**src/rtl/shreg_arb_ctrl_pkg.sv**
```systemverilog
// Shared definitions for the shift-register arbitration controller.
package shreg_arb_ctrl_pkg;

    // Controller state encoding
    typedef enum logic [1:0] {
        StIdle  = 2'd0,
        StLoad  = 2'd1,
        StShift = 2'd2,
        StDone  = 2'd3
    } state_e;

    localparam int unsigned ShiftLenDefault = 4;
    // Wide enough for any shift length up to 15
    localparam int unsigned CntW = 4;

endpackage

```
**src/rtl/rr_arb2.sv**
```systemverilog
// Two-requester round-robin arbiter; 'last' is the index of the requester served last.
module rr_arb2 (
    input  logic [1:0] req,
    input  logic       last,
    output logic [1:0] gnt
);

    // Single requests win outright; on contention the one not served last wins
    always_comb begin
        gnt = 2'b00;
        unique case (req)
            2'b01:   gnt = 2'b01;
            2'b10:   gnt = 2'b10;
            2'b11:   gnt = last ? 2'b01 : 2'b10;
            default: gnt = 2'b00;
        endcase
    end

endmodule

```
**src/rtl/shreg_arb_ctrl.sv**
```systemverilog
// Arbitrates two requesters onto one shift register: load, shift SHIFT_LEN times, ack.
module shreg_arb_ctrl
    import shreg_arb_ctrl_pkg::*;
#(
    parameter int unsigned SHIFT_LEN = ShiftLenDefault
) (
    input  logic       clk,
    input  logic       rst,
    input  logic [1:0] req,
    input  logic [3:0] data0,
    input  logic [3:0] data1,
    input  logic [1:0] mode,
    output logic [1:0] gnt,
    output logic [1:0] ack,
    output logic [3:0] pl_data,
    output logic       sl,
    output logic       op,
    output logic       frame,
    output logic       busy
);

    localparam logic [CntW-1:0] CntMax = CntW'(SHIFT_LEN - 1);

    state_e          state_q, state_d;
    logic [CntW-1:0] cnt_q, cnt_d;
    logic            last_q, last_d;
    logic            sel_q, sel_d;
    logic [3:0]      data_q, data_d;
    logic            mode_q, mode_d;
    logic [1:0]      arb_gnt;

    logic [1:0] gnt_q, gnt_d;
    logic [1:0] ack_q, ack_d;
    logic [3:0] pl_q, pl_d;
    logic       sl_q, sl_d;
    logic       op_q, op_d;
    logic       frame_q, frame_d;
    logic       busy_q, busy_d;

    rr_arb2 u_arb (
        .req  (req),
        .last (last_q),
        .gnt  (arb_gnt)
    );

    // State, counter, latched transfer and registered outputs
    always_ff @(posedge clk or posedge rst) begin
        if (rst) begin
            state_q <= StIdle;
            cnt_q   <= '0;
            last_q  <= 1'b1;
            sel_q   <= 1'b0;
            data_q  <= '0;
            mode_q  <= 1'b0;
            gnt_q   <= '0;
            ack_q   <= '0;
            pl_q    <= '0;
            sl_q    <= 1'b0;
            op_q    <= 1'b0;
            frame_q <= 1'b0;
            busy_q  <= 1'b0;
        end else begin
            state_q <= state_d;
            cnt_q   <= cnt_d;
            last_q  <= last_d;
            sel_q   <= sel_d;
            data_q  <= data_d;
            mode_q  <= mode_d;
            gnt_q   <= gnt_d;
            ack_q   <= ack_d;
            pl_q    <= pl_d;
            sl_q    <= sl_d;
            op_q    <= op_d;
            frame_q <= frame_d;
            busy_q  <= busy_d;
        end
    end

    // Next-state logic; inputs are only sampled in idle
    always_comb begin
        state_d = state_q;
        cnt_d   = cnt_q;
        last_d  = last_q;
        sel_d   = sel_q;
        data_d  = data_q;
        mode_d  = mode_q;
        unique case (state_q)
            StIdle: begin
                if (|req) begin
                    state_d = StLoad;
                    sel_d   = arb_gnt[1];
                    data_d  = arb_gnt[1] ? data1 : data0;
                    mode_d  = mode[arb_gnt[1]];
                end
            end
            StLoad: begin
                state_d = StShift;
                cnt_d   = '0;
            end
            StShift: begin
                if (cnt_q == CntMax) begin
                    state_d = StDone;
                    cnt_d   = '0;
                end else begin
                    cnt_d = cnt_q + 1'b1;
                end
            end
            StDone: begin
                state_d = StIdle;
                last_d  = sel_q;
            end
            default: state_d = StIdle;
        endcase
    end

    // Outputs decoded from the next state so the registered copies line up with state_q
    always_comb begin
        logic [1:0] sel_oh;
        sel_oh  = sel_d ? 2'b10 : 2'b01;
        busy_d  = (state_d != StIdle);
        gnt_d   = busy_d ? sel_oh : 2'b00;
        ack_d   = (state_d == StDone) ? sel_oh : 2'b00;
        pl_d    = busy_d ? data_d : 4'b0000;
        op_d    = busy_d & mode_d;
        sl_d    = (state_d == StLoad);
        frame_d = (state_d == StShift);
    end

    assign gnt     = gnt_q;
    assign ack     = ack_q;
    assign pl_data = pl_q;
    assign sl      = sl_q;
    assign op      = op_q;
    assign frame   = frame_q;
    assign busy    = busy_q;

endmodule

```
**config.mk**
```make
export PLATFORM = asap7
export DESIGN_NAME = shreg_arb_ctrl
export DESIGN_NICKNAME = d
export VERILOG_FILES = /design/src/rtl/shreg_arb_ctrl_pkg.sv /design/src/rtl/rr_arb2.sv /design/src/rtl/shreg_arb_ctrl.sv
export SDC_FILE = /design/constraint.sdc
export NUM_CORES = 1
export LEC_CHECK = 0
export ABC_CLOCK_PERIOD_IN_PS = 260
export BUFFER_PORTS_ARGS = -buffer_cell BUFx2_ASAP7_75t_R
export CORE_ASPECT_RATIO = 0.5
export CORE_MARGIN = 0.5
export CORE_UTILIZATION = 35
export CORNER = BC
export DETAILED_ROUTE_END_ITERATION = 16
export SLEW_MARGIN = 0
export SYNTH_ARGS = -nofsm -noshare
export SYNTH_HDL_FRONTEND = slang
export SYNTH_SLANG_ARGS = --single-unit
```
**constraint.sdc**
```tcl
# times in ps, capacitances in fF
create_clock -name clk -period 260 [get_ports clk]
set_input_delay 0 -clock clk [delete_from_list [all_inputs] [get_ports clk]]
set_output_delay 0 -clock clk [all_outputs]
set_load 3 [all_outputs]
```
==> results of run 1 <==
## power by group
group / switching [mW] / internal [mW]
Sequential: 0.0514 / 0.233
Clock: 0.0422 / 0.0207
Combinational: 0.153 / 0.173
Total: 0.247 / 0.426
## per-layer routing
layer  routed length [um]  track usage  vias up
M3                    138        0.111       52
M7                      0            0        -
M1                      -            -      471
M2                     92        0.104      633
M4                     15       0.0195       22
M6                      0            0        0
M5                     12       0.0192        0
## worst max path at each step
| stage | from | endpoint | slack, ps |
|---|---|---|---|
| floorplan | state_q[0]$_DFF_PP0_ | cnt_q[2]$_DFFE_PP0P_ | 116 |
| CTS | state_q[0]$_DFF_PP0_ | data_q[3]$_DFF_PP0_ | 69 |
| detailed placement | state_q[0]$_DFF_PP0_ | cnt_q[2]$_DFFE_PP0P_ | 74 |
| finish | state_q[0]$_DFF_PP0_ | data_q[3]$_DFF_PP0_ | 68 |
| global route | state_q[0]$_DFF_PP0_ | data_q[3]$_DFF_PP0_ | 62 |
| global placement | state_q[0]$_DFF_PP0_ | cnt_q[3]$_DFFE_PP0P_ | 76 |
## final cells by class
class | count | area share
Clock buffer | 4 | 0.0130
Tap cell | 36 | 0.0470
Tie cell | 25 | 0.0489
Sequential cell | 25 | 0.424
Timing Repair Buffer | 39 | 0.128
Inverter | 28 | 0.0554
Multi-Input combinational cell | 56 | 0.284
## cells by family after synthesis
kind of cell    after synthesis
buf+inv                      31
compound gates               30
flops                        25
simple gates                 24
xor+xnor                      2
other cells                   1
## placed cells by master (no fill, tap or decap), types with 2 or more instances in the layout
master        n
AO21x1        3
OR5x1         2
OA21x2        7
BUFx2        42
OR3x1         2
AND2x2        7
AO221x1       5
OAI21x1       4
TIEHIx1      25
DFFASRHQNx1  25
NOR2x2        2
INVx1        27
NAND2x1       3
AO32x1        2
AND3x1        2
OA211x2       6
## stage by stage
step / cell area [sq um] / hold WS (ps) / instances / setup slack, ps / total power, mW
2_1_floorplan: 18.6 / 7.82 / 137 / 116 / 0.564
3_3_place_gp: 21.1 / 23.1 / 196 / 76.1 / 0.605
3_5_place_dp: 21.1 / 23.7 / 196 / 74.0 / 0.607
4_1_cts: 22.3 / 0.0399 / 212 / 68.7 / 0.677
5_1_grt: 22.4 / 0.0256 / 213 / 62.1 / 0.698
6_report: 22.4 / 0.742 / 213 / 67.8 / 0.673
## flip-flops by register name, indices dropped and copies added (netlist names)
| register | count |
|---|---|
| cnt_q | 4 |
| data_q | 4 |
| pl_data | 4 |
| ack | 2 |
| gnt | 2 |
| state_q | 2 |
| busy | 1 |
| frame | 1 |
| last_q | 1 |
| mode_q | 1 |
| op | 1 |
| sel_q | 1 |
| sl | 1 |
## worst max-delay path, stage by stage (launching register included)
cell         delay, ps
DFFASRHQNx1         85
NAND2x2             25
OR2x6               22
AO221x1             17
BUFx2               14
OA21x2              15
## repair_timing
action	4_1_cts	5_1_grt
setup buffers	0	0
resized for setup	0	0
endpoints found under the hold margin	33	1
setup endpoints to repair	0	0
hold buffers	12	1
==> flow_summary.yaml, run 1 <==
status:
  status: "completed"
synth:
  yosys.area_share.xor_xnor: 0.0183
  synth_compound_area_frac: 0.200
  synth_area_leader_cell: "DFFASRHQNx1"
  yosys.area_share.simple: 0.144
  yosysUniqueCellTypes: 29
  postSynthAreaPerCell_sq_um: 0.155
  synthArstFlopShare: 1.00
  synth_flop_cell: "DFFASRHQNx1"
  yosys_warnings: 1
  ys_seq_elements: 25
  synth_common_cells: "INVx1 (27), DFFASRHQNx1 (25), AND2x2 (7), OA21x2 (7), OA211x2 (6)"
  netlist_area_sq_um: 17.5
  synth_top_area_share: 0.541
  yosysSeqAreaShare: 0.541
  synth.area.top_cells: "DFFASRHQNx1 (54%), INVx1 (6.7%), AO221x1 (4.2%)"
  synthMostInstantiatedCell: "INVx1"
  synth_fa_ha_area_frac: 0
  synth_comb_area_leader: "compound AO/OA/AOI/OAI gates"
  synth_cells: 113
min_path:
  min-delay-start: "mode[1]"
  min_to: "mode_q$_DFF_PP0_"
  whs_path_depth: 4
  hold_class: "in -> reg"
placed_design:
  io_buffers: 25
  hpwl_um: 192
  gp_congestion: 0.514
global_routing:
  grt_overflow_total: 0
  grt_pass1_wl_um: 445
  grt_use_total: 0.0519
  grt_max_degree: 26
  grt_pass1_vias: 1120
worst_setup_path:
  crit_path_start_kind: "flop"
  reg2regPathDepth: 5
  cp_max_fo: 13
  r2r_slack_ps: 68
  critical_path_class: "reg -> reg"
  r2r-start: "state_q[0]$_DFF_PP0_"
  cp-end-kind: "flop"
  r2r-end: "data_q[3]$_DFF_PP0_"
  worstPathArrival_ps: 216
  required_ps: 284
sta:
  rsz0062_at_grt: "no"
  tns_ps: 0
  finalClockSkew_ps: 2.95
  worstMarginPinSlew_ps: 98.2
  finalSetupViolations: 0
  maxSlewHeadroom: 0.693
  slew_viol_final: 0
  max_freq_ghz: 5.20
  finalHoldViolations: 0
  period_share: 0.739
  layout_min_cycle_time_ps: 192
route:
  drt-total-wl_um: 258
  wl_per_cell_um: 1.21
  drt_pass1_iterations: 4
  viasPerCell: 5.53
  postRouteAntennaNets: 0
  drtIter0Drc: 44
  drc: 0
  vias: 1178
clock_network:
  cts_max_path_buffers: 2
  cts-root-buf: "BUFx2"
  cts_buffers: 3
  insertion_delay_ps: 36
  htree_levels: 1
  cts_sinks: 25
  cts_tree: "done"
  clkSlewWorstSetupHoldPaths_ps: 30
power_and_ir_drop:
  leakagePower_nw: 9.93
  powerDensity_mw_per_mm2: 30100
  peakVddDrop_mv: 8.44
floorplanning:
  initial_utilization: 0.363
  die_area_sq_um: 66.0
  pin_count: 26
  num_rows: 18
  core_area_sq_um: 48.3
  die_width_um: 11.0
  die_h_um: 6.00
layout:
  seq_area_sq_um: 9.48
  layout-area-overhead-vs-synth_pct: 27.6
  nets: 192
  utilization: 0.463
  drive_above_1_share: 0.418
  multiInputGateArea_sq_um: 6.34
  antenna_cells: 0
  fillerInstances: 267
run:
  maxCapViolations: 0
Note: power is estimated with default switching activity, not from simulation.
==> run 2, diff against run 1 <==
--- a/config.mk
+++ b/config.mk
@@ -5,7 +5,7 @@
 export SDC_FILE = /design/constraint.sdc
 export NUM_CORES = 1
 export LEC_CHECK = 0
-export ABC_CLOCK_PERIOD_IN_PS = 260
+export ABC_CLOCK_PERIOD_IN_PS = 170
 export BUFFER_PORTS_ARGS = -buffer_cell BUFx2_ASAP7_75t_R
 export CORE_ASPECT_RATIO = 0.5
 export CORE_MARGIN = 0.5
==> constraint.sdc (replaced) <==
# times in ps, capacitances in fF
create_clock -name clk -period 170 [get_ports clk]
set_input_delay 0 -clock clk [delete_from_list [all_inputs] [get_ports clk]]
set_output_delay 0 -clock clk [all_outputs]
set_load 3 [all_outputs]
==> flow_summary.yaml, run 2 (synthesis results as in run 1) <==
status:
  status: "completed"
sta:
  finalSetupViolations: 0
  holdWs_ps: 1.51
  worstMarginPinSlew_ps: 53.3
  max_freq_ghz: 6.08
  rsz0062_at_grt: "no"
  finalClockSkew_ps: 3.08
  finalHoldViolations: 0
  tns_ps: 0
  maxSlewHeadroom: 0.834
  slew_viol_final: 0
  layout_min_cycle_time_ps: 164
  period_share: 0.968
floorplanning:
  core_area_sq_um: 48.3
  die_h_um: 6.00
  initial_utilization: 0.363
  die_area_sq_um: 66.0
  die_width_um: 11.0
  pin_count: 26
  num_rows: 18
worst_setup_path:
  cp_max_fo: 6
  cp-end-kind: "flop"
  critical_path_class: "reg -> reg"
  critPathTopFamily: "flip-flops"
  required_ps: 194
  worstPathArrival_ps: 188
  path_cells: "NAND2x2, OR2x6, AO221x1, BUFx2, OA21x2"
  cpMaxStageDelayCell: "DFFASRHQNx1"
  path_buf_inv: 1
  cpPeakStageDelay_ps: 66
  crit_path_start_kind: "flop"
route:
  drt-total-wl_um: 274
  viasPerCell: 5.64
  vias: 1241
  drtIter0Drc: 25
  postRouteAntennaNets: 0
  drt_pass1_iterations: 4
  wl_per_cell_um: 1.25
  drc: 0
clock_network:
  clkSlewWorstSetupHoldPaths_ps: 31
  cts-root-buf: "BUFx2"
  cts_tree: "done"
  cts_sinks: 25
  insertion_delay_ps: 36
  cts_max_path_buffers: 2
  htree_levels: 1
  post-cts-setup-buffers: 0
  cts_buffers: 3
layout:
  layout-area-overhead-vs-synth_pct: 30.7
  final_cells: 220
  final_common_cell: "BUFx2"
  final_cell_mix: "BUFx2 (47), INVx1 (27), DFFASRHQNx1 (25), TIEHIx1 (25)"
  nets: 199
  multiInputGateArea_sq_um: 6.34
  fillerInstances: 267
  drive_above_1_share: 0.440
  antenna_cells: 0
  seq_area_sq_um: 9.48
  design_area_sq_um: 22.9
placed_design:
  io_buffers: 25
  dp.cells: 198
  hpwl_um: 201
  gp_congestion: 0.488
  place_area_sq_um: 21.3
global_routing:
  grt_overflow_total: 0
  grt_pass1_wl_um: 479
  grt_pass1_vias: 1185
  grt_max_degree: 14
  grt_use_total: 0.0556
power_and_ir_drop:
  p_int_mw: 0.668
  leakagePower_nw: 10.4
  power_switching_mw: 0.384
  peakVddDrop_mv: 12.4
  clkPwrFrac: 0.092
  p_sw_frac: 0.365
  power.total_mw: 1.05
  power_frac_seq: 0.397
  comb_power_share: 0.511
  powerDensity_mw_per_mm2: 45900
run:
  maxCapViolations: 0
min_path:
  hold_class: "in -> reg"
[run 2: cell count changes in the layout (fill, tap and decap cells not counted), sizes merged]
cell,previous run,this run
BUF,43,50
[run 2: metal layers]
metal | routed length, um | global-route usage | up-vias
M1 | - | - | 485
M2 | 101 | 0.119 | 679
M3 | 144 | 0.122 | 55
M4 | 17 | 0.0170 | 22
M5 | 11 | 0.0137 | 0
M6 | 0 | 0 | 0
M7 | 0 | 0 | -
[run 2: power groups by stage]
stage                     Combinational (mW)  Sequential (mW)  Clock (mW)
final                                  0.537            0.418      0.0964
after global routing                   0.562            0.425       0.105
after CTS                              0.540            0.419      0.0998
after detailed placement               0.515            0.426           0
after global placement                 0.513            0.425           0
after floorplan                        0.454            0.408           0
[run 2: final timing paths]
check / start / to / slack (ps) / cells past startpoint
setup reg to reg: state_q[0]$_DFF_PP0_ / data_q[2]$_DFF_PP0_ / 6 / 5
max in group asynchronous: rst / data_q[3]$_DFF_PP0_ / 120 / 6
setup / recovery: state_q[0]$_DFF_PP0_ / data_q[2]$_DFF_PP0_ / 6 / 5
min in group asynchronous: rst / pl_data[0]$_DFF_PP0_ / 3 / 5
hold reg to reg: sel_q$_DFF_PP0_ / last_q$_DFFE_PP1P_ / 48 / 2
hold / removal: req[1] / sl$_DFF_PP0_ / 2 / 4
[run 2: cell type report]
type                            instances  area share
Clock buffer                            4      0.0127
Inverter                               28      0.0541
Multi-Input combinational cell         56       0.277
Sequential cell                        25       0.414
Tap cell                               36      0.0459
Tie cell                               25      0.0478
Timing Repair Buffer                   46       0.148
[run 2: worst reg2reg max path, stage delays in order (launching register included)]
cell and delay (ps):
DFFASRHQNx1 66, NAND2x2 19, OR2x6 21, AO221x1 17, BUFx2 14, OA21x2 15
[run 2: through the flow]
step / util / worst slack (ps)
finish: 0.474 / 5.51
global route: 0.474 / 2.57
CTS: 0.473 / 6.99
detailed placement: 0.441 / 13.4
global placement: 0.441 / 15.9
floorplan: - / 26.1
[run 2: repair_timing]
item,CTS,global route
hold buffers,17,1
endpoints found under the hold margin,19,1
gates resized for setup,0,0
==> run 3, diff against run 2 <==
--- a/config.mk
+++ b/config.mk
@@ -12,6 +12,7 @@
 export CORE_UTILIZATION = 35
 export CORNER = BC
 export DETAILED_ROUTE_END_ITERATION = 16
+export GPL_TIMING_DRIVEN = 0
 export SLEW_MARGIN = 0
 export SYNTH_ARGS = -nofsm -noshare
 export SYNTH_HDL_FRONTEND = slang
==> flow_summary.yaml, run 3 (synthesis results as in run 1) <==
sta:
  rsz0062_at_grt: "no"
  max_freq_ghz: 6.25
  layout_min_cycle_time_ps: 160
  holdWs_ps: 0.296
  finalClockSkew_ps: 3.93
  period_share: 0.941
  slew_viol_final: 0
  maxSlewHeadroom: 0.512
  worstMarginPinSlew_ps: 156
  finalHoldViolations: 0
  tns_ps: 0
  fin_ws_ps: 9.97
  finalSetupViolations: 0
worst_setup_path:
  cpMaxStageDelayCell: "DFFASRHQNx1"
  required_ps: 194
  cp-end-kind: "flop"
  path_buf_inv: 1
  path_cells: "BUFx6f, NOR2x2, AOI21x1, OA211x2"
  crit_path_start_kind: "flop"
  critical_path_class: "reg -> reg"
  worstPathArrival_ps: 184
  cpPeakStageDelay_ps: 61
  critPathTopFamily: "flip-flops"
  cp_max_fo: 10
clock_network:
  cts_max_path_buffers: 2
  cts_sinks: 25
  insertion_delay_ps: 36
  cts_buffers: 3
  cts_tree: "done"
  clkSlewWorstSetupHoldPaths_ps: 30
  htree_levels: 1
  post-cts-setup-buffers: 0
  post_cts_resized: 0
  postCtsHoldBufs: 12
  cts-root-buf: "BUFx2"
status:
  status: "completed"
placed_design:
  hpwl_um: 194
  io_buffers: 25
  place_area_sq_um: 21.4
  dp_worst_setup_slack_ps: 16.6
  gp_congestion: 0.512
route:
  drc: 0
  drt_pass1_iterations: 4
  drtIter0Drc: 28
  wl_per_cell_um: 1.21
  postRouteAntennaNets: 0
  viasPerCell: 5.56
  vias: 1201
  drt-total-wl_um: 261
floorplanning:
  die_area_sq_um: 66.0
  num_rows: 18
  die_width_um: 11.0
  die_h_um: 6.00
  pin_count: 26
  initial_utilization: 0.363
  core_area_sq_um: 48.3
min_path:
  hold_class: "in -> reg"
layout:
  layout-area-overhead-vs-synth_pct: 29.9
  final_cell_mix: "BUFx2 (43), INVx1 (27), DFFASRHQNx1 (25), TIEHIx1 (25)"
  final_common_cell: "BUFx2"
  nets: 195
  fillerInstances: 261
  seq_area_sq_um: 9.48
  antenna_cells: 0
  design_area_sq_um: 22.7
  multiInputGateArea_sq_um: 6.34
  drive_above_1_share: 0.428
global_routing:
  busiest_layer: "M2"
  use_m4: 0.0213
  grt_overflow_total: 0
  grt_max_degree: 26
  use_m3: 0.112
  grt_pass1_vias: 1072
  grt_pass1_wl_um: 461
  grt_use_total: 0.0541
  grt_use_m2: 0.114
power_and_ir_drop:
  p_sw_frac: 0.363
  power.total_mw: 1.06
  peakVddDrop_mv: 12.9
  comb_power_share: 0.528
  powerDensity_mw_per_mm2: 46700
  clkPwrFrac: 0.090
  power_switching_mw: 0.386
  power_frac_seq: 0.382
  leakagePower_nw: 10.3
  p_int_mw: 0.677
run:
  maxCapViolations: 0
-- run 3: cell count changes in the layout (fill, tap and decap cells not counted) --
cell,previous run,this run
BUFx2,47,43
BUFx3,3,0
BUFx4f,0,1
BUFx6f,0,2
-- run 3: worst reg2reg max path: stages (launching register included) --
cell         delay, ps
DFFASRHQNx1         61
BUFx6f              23
NOR2x2              17
AOI21x1             22
OA211x2             25
-- run 3: worst paths after layout --
| kind | startpoint | end | slack (ps) | depth (start not counted) |
|---|---|---|---|---|
| min in group asynchronous | rst | busy$_DFF_PP0_ | 10 | 3 |
| setup / recovery | state_q[0]$_DFF_PP0_ | pl_data[3]$_DFF_PP0_ | 10 | 4 |
| setup reg to reg | state_q[0]$_DFF_PP0_ | pl_data[3]$_DFF_PP0_ | 10 | 4 |
| hold reg to reg | sel_q$_DFF_PP0_ | last_q$_DFFE_PP1P_ | 49 | 2 |
| max in group asynchronous | rst | last_q$_DFFE_PP1P_ | 103 | 3 |
| hold / removal | data1[3] | data_q[3]$_DFF_PP0_ | 0.3 | 4 |
-- run 3: power groups by stage --
stage / Clock (mW) / Sequential (mW) / Combinational (mW)
finish: 0.0954 / 0.406 / 0.561
global route: 0.104 / 0.411 / 0.589
CTS: 0.0991 / 0.406 / 0.563
detailed placement: 0 / 0.413 / 0.545
global placement: 0 / 0.413 / 0.543
floorplan: 0 / 0.408 / 0.454
-- run 3: layout make-up --
type	instances	area share
Inverter	28	0.0545
Tie cell	25	0.0481
Sequential cell	25	0.417
Multi-Input combinational cell	56	0.279
Tap cell	36	0.0462
Buffer	3	0.0179
Timing Repair Buffer	39	0.125
Clock buffer	4	0.0128
-- run 3: metrics by stage --
step,cells,util
after floorplan,137,-
after global placement,198,0.444
after detailed placement,198,0.444
after CTS,214,0.468
after global routing,216,0.471
final,216,0.471
-- run 3: routing by layer --
| layer | part of all wire | wire length (um) |
|---|---|---|
| M4 | 0.061 | 16 |
| M6 | 0 | 0 |
| M3 | 0.51 | 133 |
| M7 | 0 | 0 |
| M2 | 0.37 | 97 |
| M5 | 0.050 | 13 |
